--- config.mk ---
export PLATFORM = asap7
export DESIGN_NAME = carfield_island_err_slave
export DESIGN_NICKNAME = d
export VERILOG_FILES = /design/src/rtl/carfield_pkg.sv /design/src/rtl/carfield_island_err_rd.sv /design/src/rtl/carfield_island_err_slave.sv
export SDC_FILE = /design/constraint.sdc
export NUM_CORES = 1
export LEC_CHECK = 0
export BUFFER_PORTS_ARGS = -buffer_cell BUFx4_ASAP7_75t_R
export CORE_MARGIN = 1.5
export CORE_UTILIZATION = 30
export CORNER = TC
export CTS_CLUSTER_DIAMETER = 40
export CTS_CLUSTER_SIZE = 28
export DETAILED_ROUTE_END_ITERATION = 12
export PLACE_DENSITY = 0.84
export SLEW_MARGIN = 20
export SYNTH_ARGS = -nofsm -noshare
export SYNTH_HDL_FRONTEND = slang
export SYNTH_SLANG_ARGS = --single-unit
--- constraint.sdc ---
# times in ps, capacitances in fF
create_clock -name clk_i -period 290 [get_ports clk_i]
set_input_delay 43.5 -clock clk_i [delete_from_list [all_inputs] [get_ports clk_i]]
set_output_delay 43.5 -clock clk_i [all_outputs]
set_load 1 [all_outputs]
--- src/rtl/carfield_pkg.sv ---
// Shared Carfield terminator types: AXI response codes, error-slave
// FSM states and the default AXI4 request/response bundles.
package carfield_pkg;

    localparam int unsigned AXI_ID_W   = 6;
    localparam int unsigned AXI_ADDR_W = 48;
    localparam int unsigned AXI_DATA_W = 64;
    localparam int unsigned AXI_STRB_W = AXI_DATA_W / 8;

    typedef enum logic [1:0] {
        RESP_OKAY   = 2'b00,
        RESP_EXOKAY = 2'b01,
        RESP_SLVERR = 2'b10,
        RESP_DECERR = 2'b11
    } axi_resp_e;

    typedef enum logic [1:0] {
        W_IDLE,
        W_DATA,
        W_RESP
    } err_wr_state_e;

    typedef enum logic {
        R_IDLE,
        R_DATA
    } err_rd_state_e;

    typedef struct packed {
        logic [AXI_ID_W-1:0]   id;
        logic [AXI_ADDR_W-1:0] addr;
        logic [7:0]            len;
        logic [2:0]            size;
        logic [1:0]            burst;
        logic                  lock;
        logic [3:0]            cache;
        logic [2:0]            prot;
        logic [5:0]            atop;
    } axi_aw_t;

    typedef struct packed {
        logic [AXI_DATA_W-1:0] data;
        logic [AXI_STRB_W-1:0] strb;
        logic                  last;
    } axi_w_t;

    typedef struct packed {
        logic [AXI_ID_W-1:0] id;
        logic [1:0]          resp;
    } axi_b_t;

    typedef struct packed {
        logic [AXI_ID_W-1:0]   id;
        logic [AXI_ADDR_W-1:0] addr;
        logic [7:0]            len;
        logic [2:0]            size;
        logic [1:0]            burst;
        logic                  lock;
        logic [3:0]            cache;
        logic [2:0]            prot;
    } axi_ar_t;

    typedef struct packed {
        logic [AXI_ID_W-1:0]   id;
        logic [AXI_DATA_W-1:0] data;
        logic [1:0]            resp;
        logic                  last;
    } axi_r_t;

    typedef struct packed {
        axi_aw_t aw;
        logic    aw_valid;
        axi_w_t  w;
        logic    w_valid;
        logic    b_ready;
        axi_ar_t ar;
        logic    ar_valid;
        logic    r_ready;
    } axi_req_t;

    typedef struct packed {
        logic   aw_ready;
        logic   ar_ready;
        logic   w_ready;
        axi_b_t b;
        logic   b_valid;
        axi_r_t r;
        logic   r_valid;
    } axi_rsp_t;

endpackage

--- src/rtl/carfield_island_err_rd.sv ---
// Read path of the island error slave: accepts one AR, then streams
// len+1 beats. Ports: AR handshake in, R valid/id/last out, busy out.
module carfield_island_err_rd #(
    parameter int unsigned IdWidth = 6
) (
    input  logic               clk_i,
    input  logic               rst_i,
    input  logic               ar_valid_i,
    input  logic [IdWidth-1:0] ar_id_i,
    input  logic [7:0]         ar_len_i,
    input  logic               r_ready_i,
    output logic               ar_ready_o,
    output logic               r_valid_o,
    output logic [IdWidth-1:0] r_id_o,
    output logic               r_last_o,
    output logic               busy_o
);
    import carfield_pkg::*;

    err_rd_state_e      state_d, state_q;
    logic [IdWidth-1:0] id_d, id_q;
    logic [7:0]         beats_d, beats_q;

    always_ff @(posedge clk_i) begin
        if (rst_i) begin
            state_q <= R_IDLE;
            id_q    <= '0;
            beats_q <= '0;
        end else begin
            state_q <= state_d;
            id_q    <= id_d;
            beats_q <= beats_d;
        end
    end

    // beats_q counts remaining beats after the current one, so the
    // last beat is at zero and the counter never wraps.
    always_comb begin
        state_d = state_q;
        id_d    = id_q;
        beats_d = beats_q;
        case (state_q)
            R_IDLE: begin
                if (ar_valid_i) begin
                    id_d    = ar_id_i;
                    beats_d = ar_len_i;
                    state_d = R_DATA;
                end
            end
            R_DATA: begin
                if (r_ready_i) begin
                    if (beats_q == 8'd0) begin
                        state_d = R_IDLE;
                    end else begin
                        beats_d = beats_q - 8'd1;
                    end
                end
            end
            default: state_d = R_IDLE;
        endcase
    end

    assign ar_ready_o = (state_q == R_IDLE);
    assign r_valid_o  = (state_q == R_DATA);
    assign r_id_o     = id_q;
    assign r_last_o   = r_valid_o && (beats_q == 8'd0);
    assign busy_o     = (state_q != R_IDLE);

endmodule

--- src/rtl/carfield_island_err_slave.sv ---
// AXI4 terminator for disabled islands: sinks writes, returns fixed
// read data, errors every response. Ports: clk_i, rst_i, axi_req_i,
// axi_rsp_o, busy_o.
module carfield_island_err_slave #(
    parameter int unsigned AxiIdWidth   = carfield_pkg::AXI_ID_W,
    parameter int unsigned AxiDataWidth = carfield_pkg::AXI_DATA_W,
    parameter logic [63:0] RespData     = 64'hCA7F_1E1D_DEAD_BEEF,
    parameter logic [1:0]  RespCode     = 2'b11,
    parameter type         axi_req_t    = carfield_pkg::axi_req_t,
    parameter type         axi_rsp_t    = carfield_pkg::axi_rsp_t
) (
    input  logic     clk_i,
    input  logic     rst_i,
    input  axi_req_t axi_req_i,
    output axi_rsp_t axi_rsp_o,
    output logic     busy_o
);
    import carfield_pkg::*;

    err_wr_state_e         wr_state_d, wr_state_q;
    logic [AxiIdWidth-1:0] wr_id_d, wr_id_q;

    logic                  rd_ar_ready;
    logic                  rd_r_valid;
    logic [AxiIdWidth-1:0] rd_r_id;
    logic                  rd_r_last;
    logic                  rd_busy;

    always_ff @(posedge clk_i) begin
        if (rst_i) begin
            wr_state_q <= W_IDLE;
            wr_id_q    <= '0;
        end else begin
            wr_state_q <= wr_state_d;
            wr_id_q    <= wr_id_d;
        end
    end

    // Readies are pure functions of state, so valid alone marks a
    // handshake in the matching state.
    always_comb begin
        wr_state_d = wr_state_q;
        wr_id_d    = wr_id_q;
        case (wr_state_q)
            W_IDLE: begin
                if (axi_req_i.aw_valid) begin
                    wr_id_d    = axi_req_i.aw.id;
                    wr_state_d = W_DATA;
                end
            end
            W_DATA: begin
                if (axi_req_i.w_valid && axi_req_i.w.last) begin
                    wr_state_d = W_RESP;
                end
            end
            W_RESP: begin
                if (axi_req_i.b_ready) begin
                    wr_state_d = W_IDLE;
                end
            end
            default: wr_state_d = W_IDLE;
        endcase
    end

    carfield_island_err_rd #(
        .IdWidth (AxiIdWidth)
    ) i_rd (
        .clk_i      (clk_i),
        .rst_i      (rst_i),
        .ar_valid_i (axi_req_i.ar_valid),
        .ar_id_i    (axi_req_i.ar.id),
        .ar_len_i   (axi_req_i.ar.len),
        .r_ready_i  (axi_req_i.r_ready),
        .ar_ready_o (rd_ar_ready),
        .r_valid_o  (rd_r_valid),
        .r_id_o     (rd_r_id),
        .r_last_o   (rd_r_last),
        .busy_o     (rd_busy)
    );

    // State resets to IDLE, whose readies are high; reset masks them
    // so the crossbar sees a silent port while rst_i is held.
    always_comb begin
        axi_rsp_o = '0;
        if (!rst_i) begin
            axi_rsp_o.aw_ready = (wr_state_q == W_IDLE);
            axi_rsp_o.w_ready  = (wr_state_q == W_DATA);
            axi_rsp_o.b_valid  = (wr_state_q == W_RESP);
            axi_rsp_o.b.id     = wr_id_q;
            axi_rsp_o.b.resp   = RespCode;
            axi_rsp_o.ar_ready = rd_ar_ready;
            axi_rsp_o.r_valid  = rd_r_valid;
            axi_rsp_o.r.id     = rd_r_id;
            axi_rsp_o.r.data   = RespData[AxiDataWidth-1:0];
            axi_rsp_o.r.resp   = RespCode;
            axi_rsp_o.r.last   = rd_r_last;
        end
    end

    assign busy_o = !rst_i && ((wr_state_q != W_IDLE) || rd_busy);

    logic unused_req;
    assign unused_req = ^{
        axi_req_i.aw.addr, axi_req_i.aw.len,
        axi_req_i.aw.size, axi_req_i.aw.burst,
        axi_req_i.aw.lock, axi_req_i.aw.cache,
        axi_req_i.aw.prot, axi_req_i.aw.atop,
        axi_req_i.w.data, axi_req_i.w.strb,
        axi_req_i.ar.addr, axi_req_i.ar.size,
        axi_req_i.ar.burst, axi_req_i.ar.lock,
        axi_req_i.ar.cache, axi_req_i.ar.prot
    };

endmodule

==> metrics.md, run 1 <==
| Metric | Value |
|---|---|
| Worst hold stages | `3` |
| Top post-synthesis cells by area | `DFFHQNx1 29%, BUFx2 23%, OA211x2 8.9%` |
| PnR worst setup slack | `9.45 ps` |
| End of the worst register-to-register path | `i_rd.beats_q[5]` |
| Mapped Cells | `211` |
| M3 wire length | `272 µm` |
| ANT cells | `0` |
| Largest net degree at the start of global routing | `35` |
| Syn_area_per_cell | `0.111 µm²` |
| Outcome | `completed` |
| Hold_buf cts | `0` |
| Yosys top cell area share | `0.286` |
| Final hold violations | `0` |
| CTS Root Cell | `BUFx2` |
| Post-synth ARST share | `0` |
| Slowest stage cell, crit path | `DFFHQNx1` |
| Clk sinks | `23` |
| Worst-case reg-to-reg path depth | `4` |
| RSZ-0062 raised after global routing | `no` |
| Post-Syn Area | `23.5 µm²` |
| Inst Count DP | `320` |
| Worst slew pin tran | `104 ps` |
| WP data required | `247 ps` |
| Leakage Power | `27.2 nW` |
| Post-CTS Setup Repair Bufs | `0` |
| Max incr delay on CP | `77 ps` |
| Overall routing resource usage | `0.0522` |
| Average wire per standard cell | `1.91 µm` |
| First-pass GRT wire length | `929 µm` |
| FP Rows | `32` |
| Syn-to-layout area delta | `32.3%` |
| Setup crit end kind | `output pin` |
| Worst slew margin | `0.676` |
| R2R Setup Slk | `39 ps` |
| Post-synth cell types | `28` |
| Synth cell count leaders | `74 x BUFx2, 23 x DFFHQNx1, 20 x NAND2x1, 18 x OA211x2, 17 x NOR2x1` |
| ANT nets after route | `0` |
| WL M2 | `187 µm` |
| Final setup TNS | `0 ps` |
| CP Launch Type | `flop` |
| Nets@finish | `497` |
| Gpl congestion | `0.534` |
| Sequential share of the synthesized area | `0.286` |
| Worst vdd ir | `1.96 mV` |
| Crit path buffers/inverters | `1` |
| Critical Path, Cell by Cell | `AND4x2 -> AND3x1 -> BUFx4` |
| Max Clock Skew | `4.92 ps` |
| Synth warn | `1` |
| Hold WC Path Type | `input port to flop` |
| Die H | `11.8 µm` |
| Clk slew on worst S/H paths | `42 ps` |
| Share of cells above drive strength 1 | `0.546` |
| Most common cell in the netlist | `BUFx2` |
| Critical R2R Launch | `i_rd.beats_q[2]` |
| Vias | `1844` |
| Worst path arrival time | `237 ps` |
| Crit path time final | `281 ps` |
| Tcrit/Tclk final | `0.967` |
| Cell family with most CP delay | `simple AND/OR/NAND/NOR gates` |
| CTS buffer count | `3` |
| Endpoints failing setup | `0` |
| CTS resizes | `0` |
| Largest area contributor in the netlist | `DFFHQNx1` |
| Die Wd | `11.8 µm` |
| Worst-case hold path end point | `i_rd.busy_o` |
| Clock Tree Buf Depth | `2` |
| DRT iter0 DRCs | `50` |
| Power Dens Cells | `8510 nW/µm²` |
| Dpl ws | `42.3 ps` |
| Fin cells | `324` |
| Max Cap Viol | `0` |
| IO Pins | `323` |
| Routed vias/inst | `5.69` |
| Max Clk Rate | `3560 MHz` |
| Slew Viols, Final | `0` |
| Core Util, Final | `0.408` |
| Total routed wirelength | `618 µm` |
| Area of the die | `140 µm²` |
| Total gr overflow | `0` |
| Crit path kind | `flop to output pin` |
| Synth Flop Type | `DFFHQNx1` |
| Post-DP HPWL | `517 µm` |
| H-tree depth | `1` |
| HP Start | `axi_req_i[1]` |
| Effective utilization at floorplan | `0.308` |
| CTS tree | `done` |
| Core Area | `76.0 µm²` |
| Clock Latency Late Sink | `49 ps` |
| Vias in the first global route | `1823` |
| Port Buffers | `93` |
| Total power | `0.264 mW` |
| First-pass DRT Iterations | `3` |
| Seq cells post-synth | `23` |
| Residual DRC count | `0` |
| Max FO, Critical Path | `7` |
| Routed wl M4 | `85 µm` |
## worst min-delay path, stage by stage
cell      delay [ps]
BUFx4             23
INVx1              9
AOI211x1          15
## cell families after synthesis
| group | count (synthesis) | synth area share |
|---|---|---|
| XOR/XNOR | 1 | 0.00684 |
| AO/OA/AOI/OAI | 39 | 0.208 |
| flip-flops | 23 | 0.286 |
| other | 1 | 0.00186 |
| buffers and inverters | 87 | 0.264 |
| AND/OR/NAND/NOR | 60 | 0.233 |
## flip-flops by register name, summed over array words and instances (netlist names)
| register | flops |
|---|---|
| i_rd.beats_q | 8 |
| i_rd.busy_o | 1 |
| i_rd.r_id_o | 6 |
| wr_id_q | 6 |
| wr_state_q | 2 |
## cell usage in the layout, fill, tap and decap left out, types with 3 or more instances in the layout
cell and n:
BUFx2 4, OA211x2 18, OA21x2 5, TIELOx1 21, DFFHQNx1 23, BUFx4 93, INVx1 10, OAI21x1 3
AND2x2 4, NOR2x1 17, NAND2x1 20, AND4x2 4, AND3x1 9, BUFx3 7, AO221x1 3
## area by class of cell
cell class | count | area (µm²)
fillers | 351 | 45.0
repair buffers | 101 | 10.2
tie cells | 21 | 0.919
multi-input cells | 100 | 10.5
flip-flops and latches | 23 | 6.71
well taps | 64 | 1.87
clock buffers | 4 | 0.292
inverters | 11 | 0.496
## how the worst max path moves through the flow
stage                    startpoint  depth (start not counted)  slack, ps               to
floorplan                     rst_i                          4         22    axi_rsp_o[84]
global placement    i_rd.beats_q[2]                          4         44  i_rd.beats_q[5]
detailed placement  i_rd.beats_q[2]                          4         42  i_rd.beats_q[5]
CTS                 i_rd.beats_q[2]                          3         11     axi_rsp_o[1]
global route        i_rd.beats_q[2]                          3          2     axi_rsp_o[1]
finish              i_rd.beats_q[2]                          3          9     axi_rsp_o[1]
## stage by stage
step	hold slack (ps)	cell area (µm²)
floorplan	54.1	24.3
global placement	69.5	30.7
detailed placement	69.8	30.7
CTS	23.0	31.0
global route	23.7	31.0
finish	21.7	31.0
## report_power, final
group / total (mW) / internal (mW) / leakage [nW] / switching [mW]
combinational: 0.105 / 0.0610 / 21.8 / 0.0444
sequential: 0.115 / 0.105 / 5.20 / 0.0103
clock: 0.0432 / 0.0141 / 0.273 / 0.0290
## metal layers
metal	part of all wire	global-route usage	up-vias
M5	0.12	0.0179	0
M7	0	0	-
M2	0.30	0.0974	886
M4	0.14	0.0379	78
M3	0.44	0.103	163
M1	-	-	717
M6	0	0	0
Note: power is estimated with default switching activity, not from simulation.
==> run 2: changes to the inputs <==
--- a/config.mk
+++ b/config.mk
@@ -12,8 +12,10 @@
 export CTS_CLUSTER_DIAMETER = 40
 export CTS_CLUSTER_SIZE = 28
 export DETAILED_ROUTE_END_ITERATION = 12
-export PLACE_DENSITY = 0.84
+export PLACE_DENSITY = 0.82
 export SLEW_MARGIN = 20
 export SYNTH_ARGS = -nofsm -noshare
 export SYNTH_HDL_FRONTEND = slang
+export SYNTH_HIERARCHICAL = 1
+export SYNTH_MINIMUM_KEEP_SIZE = 0
 export SYNTH_SLANG_ARGS = --single-unit
==> run 2 against run 1 <==
Compared with the run above:
- die area rose by 3.1%
- cell count is 4.0% higher
- synthesized cell count rose by 5.2%
==> metrics.md, run 2 <==
| Metric | Value |
|---|---|
| Clk slew on worst S/H paths | `38 ps (was 42 ps)` |
| Port Buffers | `93 (unchanged)` |
| Dpl ws | `37.0 ps (was 42.3 ps)` |
| Worst slew pin tran | `96.6 ps (was 104 ps)` |
| Die Wd | `12.0 µm (was 11.8 µm)` |
| Seq cells post-synth | `23 (unchanged)` |
| ANT cells | `0 (unchanged)` |
| Most common cell after layout, fill and taps aside | `BUFx4 (unchanged)` |
| Register area | `6.72 µm² (was 6.71 µm²)` |
| Gpl congestion | `0.508 (was 0.534)` |
| DRT iter0 DRCs | `36 (was 50)` |
| Effective utilization at floorplan | `0.315 (was 0.308)` |
| WP data required | `247 ps (about the same)` |
| Total gr overflow | `0 (unchanged)` |
| Clk sinks | `23 (unchanged)` |
| Setup crit end kind | `output pin (unchanged)` |
| IO Pins | `323 (unchanged)` |
| Max Cap Viol | `0 (unchanged)` |
| Tcrit/Tclk final | `0.966 (was 0.967)` |
| Leakage Power | `29.4 nW (was 27.2 nW)` |
| Syn_area_per_cell | `0.110 µm² (was 0.111 µm²)` |
| Die H | `12.0 µm (was 11.8 µm)` |
| First-pass GRT wire length | `1000 µm (was 929 µm)` |
| Crit path kind | `flop to output pin (unchanged)` |
| Final setup TNS | `0 ps (unchanged)` |
| Residual DRC count | `0 (unchanged)` |
| Share of cells above drive strength 1 | `0.571 (was 0.546)` |
| Endpoints failing setup | `0 (unchanged)` |
| Outcome | `completed (unchanged)` |
| Synth Flop Type | `DFFHQNx1 (unchanged)` |
| Mapped Cells | `222 (was 211)` |
| Vias | `1906 (was 1844)` |
| Clock Tree Buf Depth | `2 (unchanged)` |
| ANT nets after route | `0 (unchanged)` |
| Post-synth ARST share | `0 (unchanged)` |
| FP Rows | `32 (unchanged)` |
| Nets@finish | `510 (was 497)` |
| CTS Root Cell | `BUFx2 (unchanged)` |
| RSZ-0062 raised after global routing | `no (unchanged)` |
| Yosys top cell area share | `0.275 (was 0.286)` |
| Most common cell in the netlist | `BUFx2 (unchanged)` |
| Synth warn | `33 (was 1)` |
| Crit path time final | `280 ps (was 281 ps)` |
| Worst path arrival time | `237 ps (about the same)` |
| Max reg flops | `8 (unchanged)` |
| Worst vdd ir | `2.09 mV (was 1.96 mV)` |
| Clock Latency Late Sink | `48 ps (was 49 ps)` |
| Overall routing resource usage | `0.0530 (was 0.0522)` |
| Largest area contributor in the netlist | `DFFHQNx1 (unchanged)` |
| Register with the most flip-flops | `i_rd/beats_q (was i_rd.beats_q)` |
| Syn-to-layout area delta | `30.7% (was 32.3%)` |
| CP Launch Type | `flop (unchanged)` |
| R2R Setup Slk | `38 ps (was 39 ps)` |
| Power Dens Cells | `8200 nW/µm² (was 8510 nW/µm²)` |
| Total routed wirelength | `653 µm (was 618 µm)` |
| Average wire per standard cell | `1.94 µm (was 1.91 µm)` |
| Vias in the first global route | `1857 (was 1823)` |
| Slew Viols, Final | `0 (unchanged)` |
| Worst slew margin | `0.698 (was 0.676)` |
| Multi-input gate area | `10.7 µm² (was 10.5 µm²)` |
| Sequential share of the synthesized area | `0.275 (was 0.286)` |
| Post-DP HPWL | `535 µm (was 517 µm)` |
| H-tree depth | `1 (unchanged)` |
| First-pass DRT Iterations | `3 (unchanged)` |
| PnR worst setup slack | `9.98 ps (was 9.45 ps)` |
| Commonest non-fill, non-tap cells in the layout | `93 x BUFx4, 22 x DFFHQNx1, 21 x TIELOx1, 19 x INVx1, 13 x AND2x2 (was 93 x BUFx4, 23 x DFFHQNx1, 21 x TIELOx1, 20 x NAND2x1, 18 x OA211x2)` |
| Largest net degree at the start of global routing | `68 (was 35)` |
| Area of the die | `145 µm² (was 140 µm²)` |
| CTS tree | `done (unchanged)` |
| Core Area | `77.4 µm² (was 76.0 µm²)` |
| Routed vias/inst | `5.66 (was 5.69)` |
| Max Clk Rate | `3570 MHz (was 3560 MHz)` |
| CTS buffer count | `3 (unchanged)` |
| # fillers | `384 (was 351)` |
| Hold WC Path Type | `input port to flop (unchanged)` |
| Final hold violations | `0 (unchanged)` |
| Post-synth cell types | `32 (was 28)` |
| Max Clock Skew | `4.94 ps (was 4.92 ps)` |
| Synth cell count leaders | `73 x BUFx2, 23 x DFFHQNx1, 20 x INVx1, 13 x AND2x2 (was 74 x BUFx2, 23 x DFFHQNx1, 20 x NAND2x1, 18 x OA211x2, 17 x NOR2x1)` |
| Top post-synthesis cells by area | `DFFHQNx1 27%, BUFx2 22%, AND2x2 4.7% (was DFFHQNx1 29%, BUFx2 23%, OA211x2 8.9%)` |
| Max FO, Critical Path | `12 (was 7)` |
| Post-Syn Area | `24.4 µm² (was 23.5 µm²)` |
run 2: cell type report:
type	instances	share of cell area
repair buffers	103	0.325
multi-input cells	101	0.336
inverters	21	0.0324
flip-flops and latches	23	0.211
tie cells	21	0.0288
clock buffers	4	0.00914
well taps	64	0.0585
run 2: power by group:
part | switching (mW) | total (mW) | internal, mW
clock | 0.0272 | 0.0413 | 0.0141
sequential | 0.00685 | 0.111 | 0.104
combinational | 0.0468 | 0.109 | 0.0625
run 2: critical path, stage by stage, from the launching register on:
cell	delay, ps
DFFHQNx1	94
NAND2x1	41
OA21x2	29
BUFx4	24
run 2: path summary, 6_finish.rpt:
kind | startpoint | endpoint | cells after the start
hold / removal | rst_i | i_rd/beats_q[4] | 2
setup / recovery | wr_state_q[0] | busy_o | 3
setup reg to reg | i_rd/beats_q[0] | i_rd/beats_q[0] | 5
hold reg to reg | wr_id_q[0] | wr_id_q[0] | 2
run 2: repair_timing:
item / 4_1_cts / 5_1_grt
cloned: 0 / 0
setup endpoints to repair: 1 / 1
gates resized for setup: 0 / 2
setup buffers: 3 / 0
pin swaps: 1 / 0
hold buffers: 0 / 0
run 2: metrics by stage:
step | utilization | cells | hold WS, ps | power, mW | area, µm²
2_1_floorplan | - | 242 | 65.6 | 0.193 | 25.3
3_3_place_gp | 0.405 | 330 | 72.2 | 0.220 | 31.3
3_5_place_dp | 0.405 | 330 | 71.9 | 0.221 | 31.3
4_1_cts | 0.412 | 337 | 22.9 | 0.263 | 31.9
5_1_grt | 0.412 | 337 | 21.9 | 0.271 | 31.9
6_report | 0.412 | 337 | 22.7 | 0.262 | 31.9
run 2: routing by layer:
layer | wire length, µm | track usage | vias up | part of all wire
M6 | 0 | 0 | 0 | 0
M4 | 111 | 0.0465 | 58 | 0.17
M5 | 53 | 0.0228 | 0 | 0.081
M2 | 234 | 0.105 | 940 | 0.36
M3 | 254 | 0.0893 | 158 | 0.39
M7 | 0 | 0 | - | 0
M1 | - | - | 750 | -
run 2: logic make-up (layout without fill, tap and decap cells):
logic type	after synthesis	count (layout)	share of synthesized area
AO/OA/AOI/OAI	37	37	0.186
XOR/XNOR	1	1	0.00657
buffers and inverters	97	128	0.285
flip-flops	23	23	0.275
other	1	21	0.00179
AND/OR/NAND/NOR	63	63	0.247
==> run 3: changes to the inputs <==
--- a/config.mk
+++ b/config.mk
@@ -12,7 +12,7 @@
 export CTS_CLUSTER_DIAMETER = 40
 export CTS_CLUSTER_SIZE = 28
 export DETAILED_ROUTE_END_ITERATION = 12
-export PLACE_DENSITY = 0.82
+export PLACE_DENSITY_LB_ADDON = 0.3
 export SLEW_MARGIN = 20
 export SYNTH_ARGS = -nofsm -noshare
 export SYNTH_HDL_FRONTEND = slang
==> run 3 against run 2 <==
Compared with the run above:
- setup slack worse by 1.2 ps
- sequential power hardly changed
- flip-flop and latch count stayed put
- register-to-register slack hardly changed
- fmax is 0.42% lower
- global-route usage is 0.13 points higher
- via count is 2.8% lower
- first-iteration DRC count is 47% higher
- critical endpoint is now axi_rsp_o[1]
==> metrics.md, run 3 (synthesis gave the netlist of run 2 again) <==
| Metric | Value |
|---|---|
| Worst slew pin tran | `90.6 ps (was 96.6 ps)` |
| Post-CTS Setup Repair Bufs | `2 (was 3)` |
| Final hold violations | `0 (unchanged)` |
| Clock Tree Buf Depth | `2 (unchanged)` |
| Share of cells above drive strength 1 | `0.559 (was 0.571)` |
| ANT nets after route | `0 (unchanged)` |
| Nets@finish | `507 (was 510)` |
| Total gr overflow | `0 (unchanged)` |
| Total routed wirelength | `658 µm (was 653 µm)` |
| H-tree depth | `1 (unchanged)` |
| CTS resizes | `0 (unchanged)` |
| Crit path time final | `281 ps (was 280 ps)` |
| Max Cap Viol | `0 (unchanged)` |
| First-pass DRT Iterations | `4 (was 3)` |
| Die H | `12.0 µm (unchanged)` |
| RSZ-0062 raised after global routing | `no (unchanged)` |
| Worst slew margin | `0.717 (was 0.698)` |
| Port Buffers | `93 (unchanged)` |
| IO Pins | `323 (unchanged)` |
| Leakage Power | `29.0 nW (was 29.4 nW)` |
| Clk slew on worst S/H paths | `39 ps (was 38 ps)` |
| Syn-to-layout area delta | `29.5% (was 30.7%)` |
| Post-DP HPWL | `527 µm (was 535 µm)` |
| Critical R2R Launch | `i_rd/beats_q[2] (was i_rd/beats_q[0])` |
| Die Wd | `12.0 µm (unchanged)` |
| Slew Viols, Final | `0 (unchanged)` |
| Tcrit/Tclk final | `0.970 (was 0.966)` |
| Area of the die | `145 µm² (unchanged)` |
| Core Area | `77.4 µm² (unchanged)` |
| Endpoints failing setup | `0 (unchanged)` |
| Overall routing resource usage | `0.0543 (was 0.0530)` |
| CP Launch Type | `flop (unchanged)` |
| Worst vdd ir | `1.94 mV (was 2.09 mV)` |
| Post-Layout Inst Area | `31.6 µm² (was 31.9 µm²)` |
| Worst hold stages | `2 (unchanged)` |
| Largest net degree at the start of global routing | `68 (unchanged)` |
| Register with the most flip-flops | `i_rd/beats_q (unchanged)` |
| ANT cells | `0 (unchanged)` |
| R2R Setup Slk | `38 ps (about the same)` |
| Worst path arrival time | `238 ps (was 237 ps)` |
| Vias | `1853 (was 1906)` |
| End of the worst register-to-register path | `i_rd/beats_q[0] (unchanged)` |
| Power Dens Cells | `8230 nW/µm² (was 8200 nW/µm²)` |
| CTS tree | `done (unchanged)` |
| WP data required | `247 ps (about the same)` |
| Max Clk Rate | `3560 MHz (was 3570 MHz)` |
| DP Area | `31.2 µm² (was 31.3 µm²)` |
| Residual DRC count | `0 (unchanged)` |
| Most common cell after layout, fill and taps aside | `BUFx4 (unchanged)` |
| Max Clock Skew | `4.58 ps (was 4.94 ps)` |
| CTS buffer count | `3 (unchanged)` |
| Setup crit end kind | `output pin (unchanged)` |
| Effective utilization at floorplan | `0.315 (unchanged)` |
| Average wire per standard cell | `1.97 µm (was 1.94 µm)` |
| CTS Root Cell | `BUFx2 (unchanged)` |
| First-pass GRT wire length | `1010 µm (was 1000 µm)` |
| FP Rows | `32 (unchanged)` |
| DRT iter0 DRCs | `53 (was 36)` |
| Max FO, Critical Path | `5 (was 12)` |
| Clock Latency Late Sink | `49 ps (was 48 ps)` |
| Commonest non-fill, non-tap cells in the layout | `93 x BUFx4, 23 x DFFHQNx1, 21 x TIELOx1, 20 x INVx1, 13 x AND2x2 (was 93 x BUFx4, 22 x DFFHQNx1, 21 x TIELOx1, 19 x INVx1, 13 x AND2x2)` |
| Final setup TNS | `0 ps (unchanged)` |
| Max reg flops | `8 (unchanged)` |
| Worst-case hold path end point | `i_rd/beats_q[4] (unchanged)` |
| Crit path kind | `flop to output pin (unchanged)` |
| Worst-case reg-to-reg path depth | `5 (unchanged)` |
| Routed vias/inst | `5.55 (was 5.66)` |
| HP Start | `rst_i (unchanged)` |
| Hold_buf cts | `0 (unchanged)` |
| Gpl congestion | `0.522 (was 0.508)` |
| Outcome | `completed (unchanged)` |
| Clk sinks | `23 (unchanged)` |
| Hold WC Path Type | `input port to flop (unchanged)` |
| Vias in the first global route | `1766 (was 1857)` |
[run 3: worst max-delay path by stage]
stage	end	cells past startpoint	startpoint
after floorplan	i_rd/beats_q[0]	4	i_rd/beats_q[3]
after global placement	i_rd/beats_q[0]	4	i_rd/beats_q[3]
after detailed placement	i_rd/beats_q[0]	4	i_rd/beats_q[3]
after CTS	axi_rsp_o[1]	4	i_rd/beats_q[6]
after global routing	busy_o	3	wr_state_q[0]
final	axi_rsp_o[1]	4	i_rd/beats_q[6]
[run 3: area by class of cell]
type	instances	area, µm²
multi-input cells	101	10.7
fillers	398	45.8
repair buffers	100	10.1
well taps	64	1.87
tie cells	21	0.919
flip-flops and latches	23	6.71
clock buffers	4	0.292
inverters	21	1.02
[run 3: metrics by stage]
step	hold slack [ps]	power, mW	util	instances	worst slack, ps
2_1_floorplan	65.6	0.193	-	242	50.9
3_3_place_gp	72.3	0.220	0.402	328	35.1
3_5_place_dp	72.2	0.220	0.402	328	35.3
4_1_cts	24.4	0.262	0.408	334	8.43
5_1_grt	22.5	0.271	0.408	334	0.104
6_report	25.8	0.260	0.408	334	8.81
[run 3: layer usage]
layer	vias to the layer above	wire [µm]	global-route usage	share of wire
M7	-	0	0	0
M6	0	0	0	0
M5	0	49	0.0222	0.074
M4	64	121	0.0535	0.18
M3	161	227	0.0802	0.34
M2	884	260	0.116	0.40
M1	744	-	-	-
[run 3: report_power, final]
group	switching (mW)	total [mW]	internal, mW
Clock	0.0279	0.0421	0.0141
Sequential	0.00647	0.111	0.104
Combinational	0.0464	0.108	0.0611
[run 3: critical path, cell delays in order (launching register included)]
cell and delay, ps:
DFFHQNx1 73, AND3x1 44, AND3x1 29, AND2x2 20, BUFx4 23
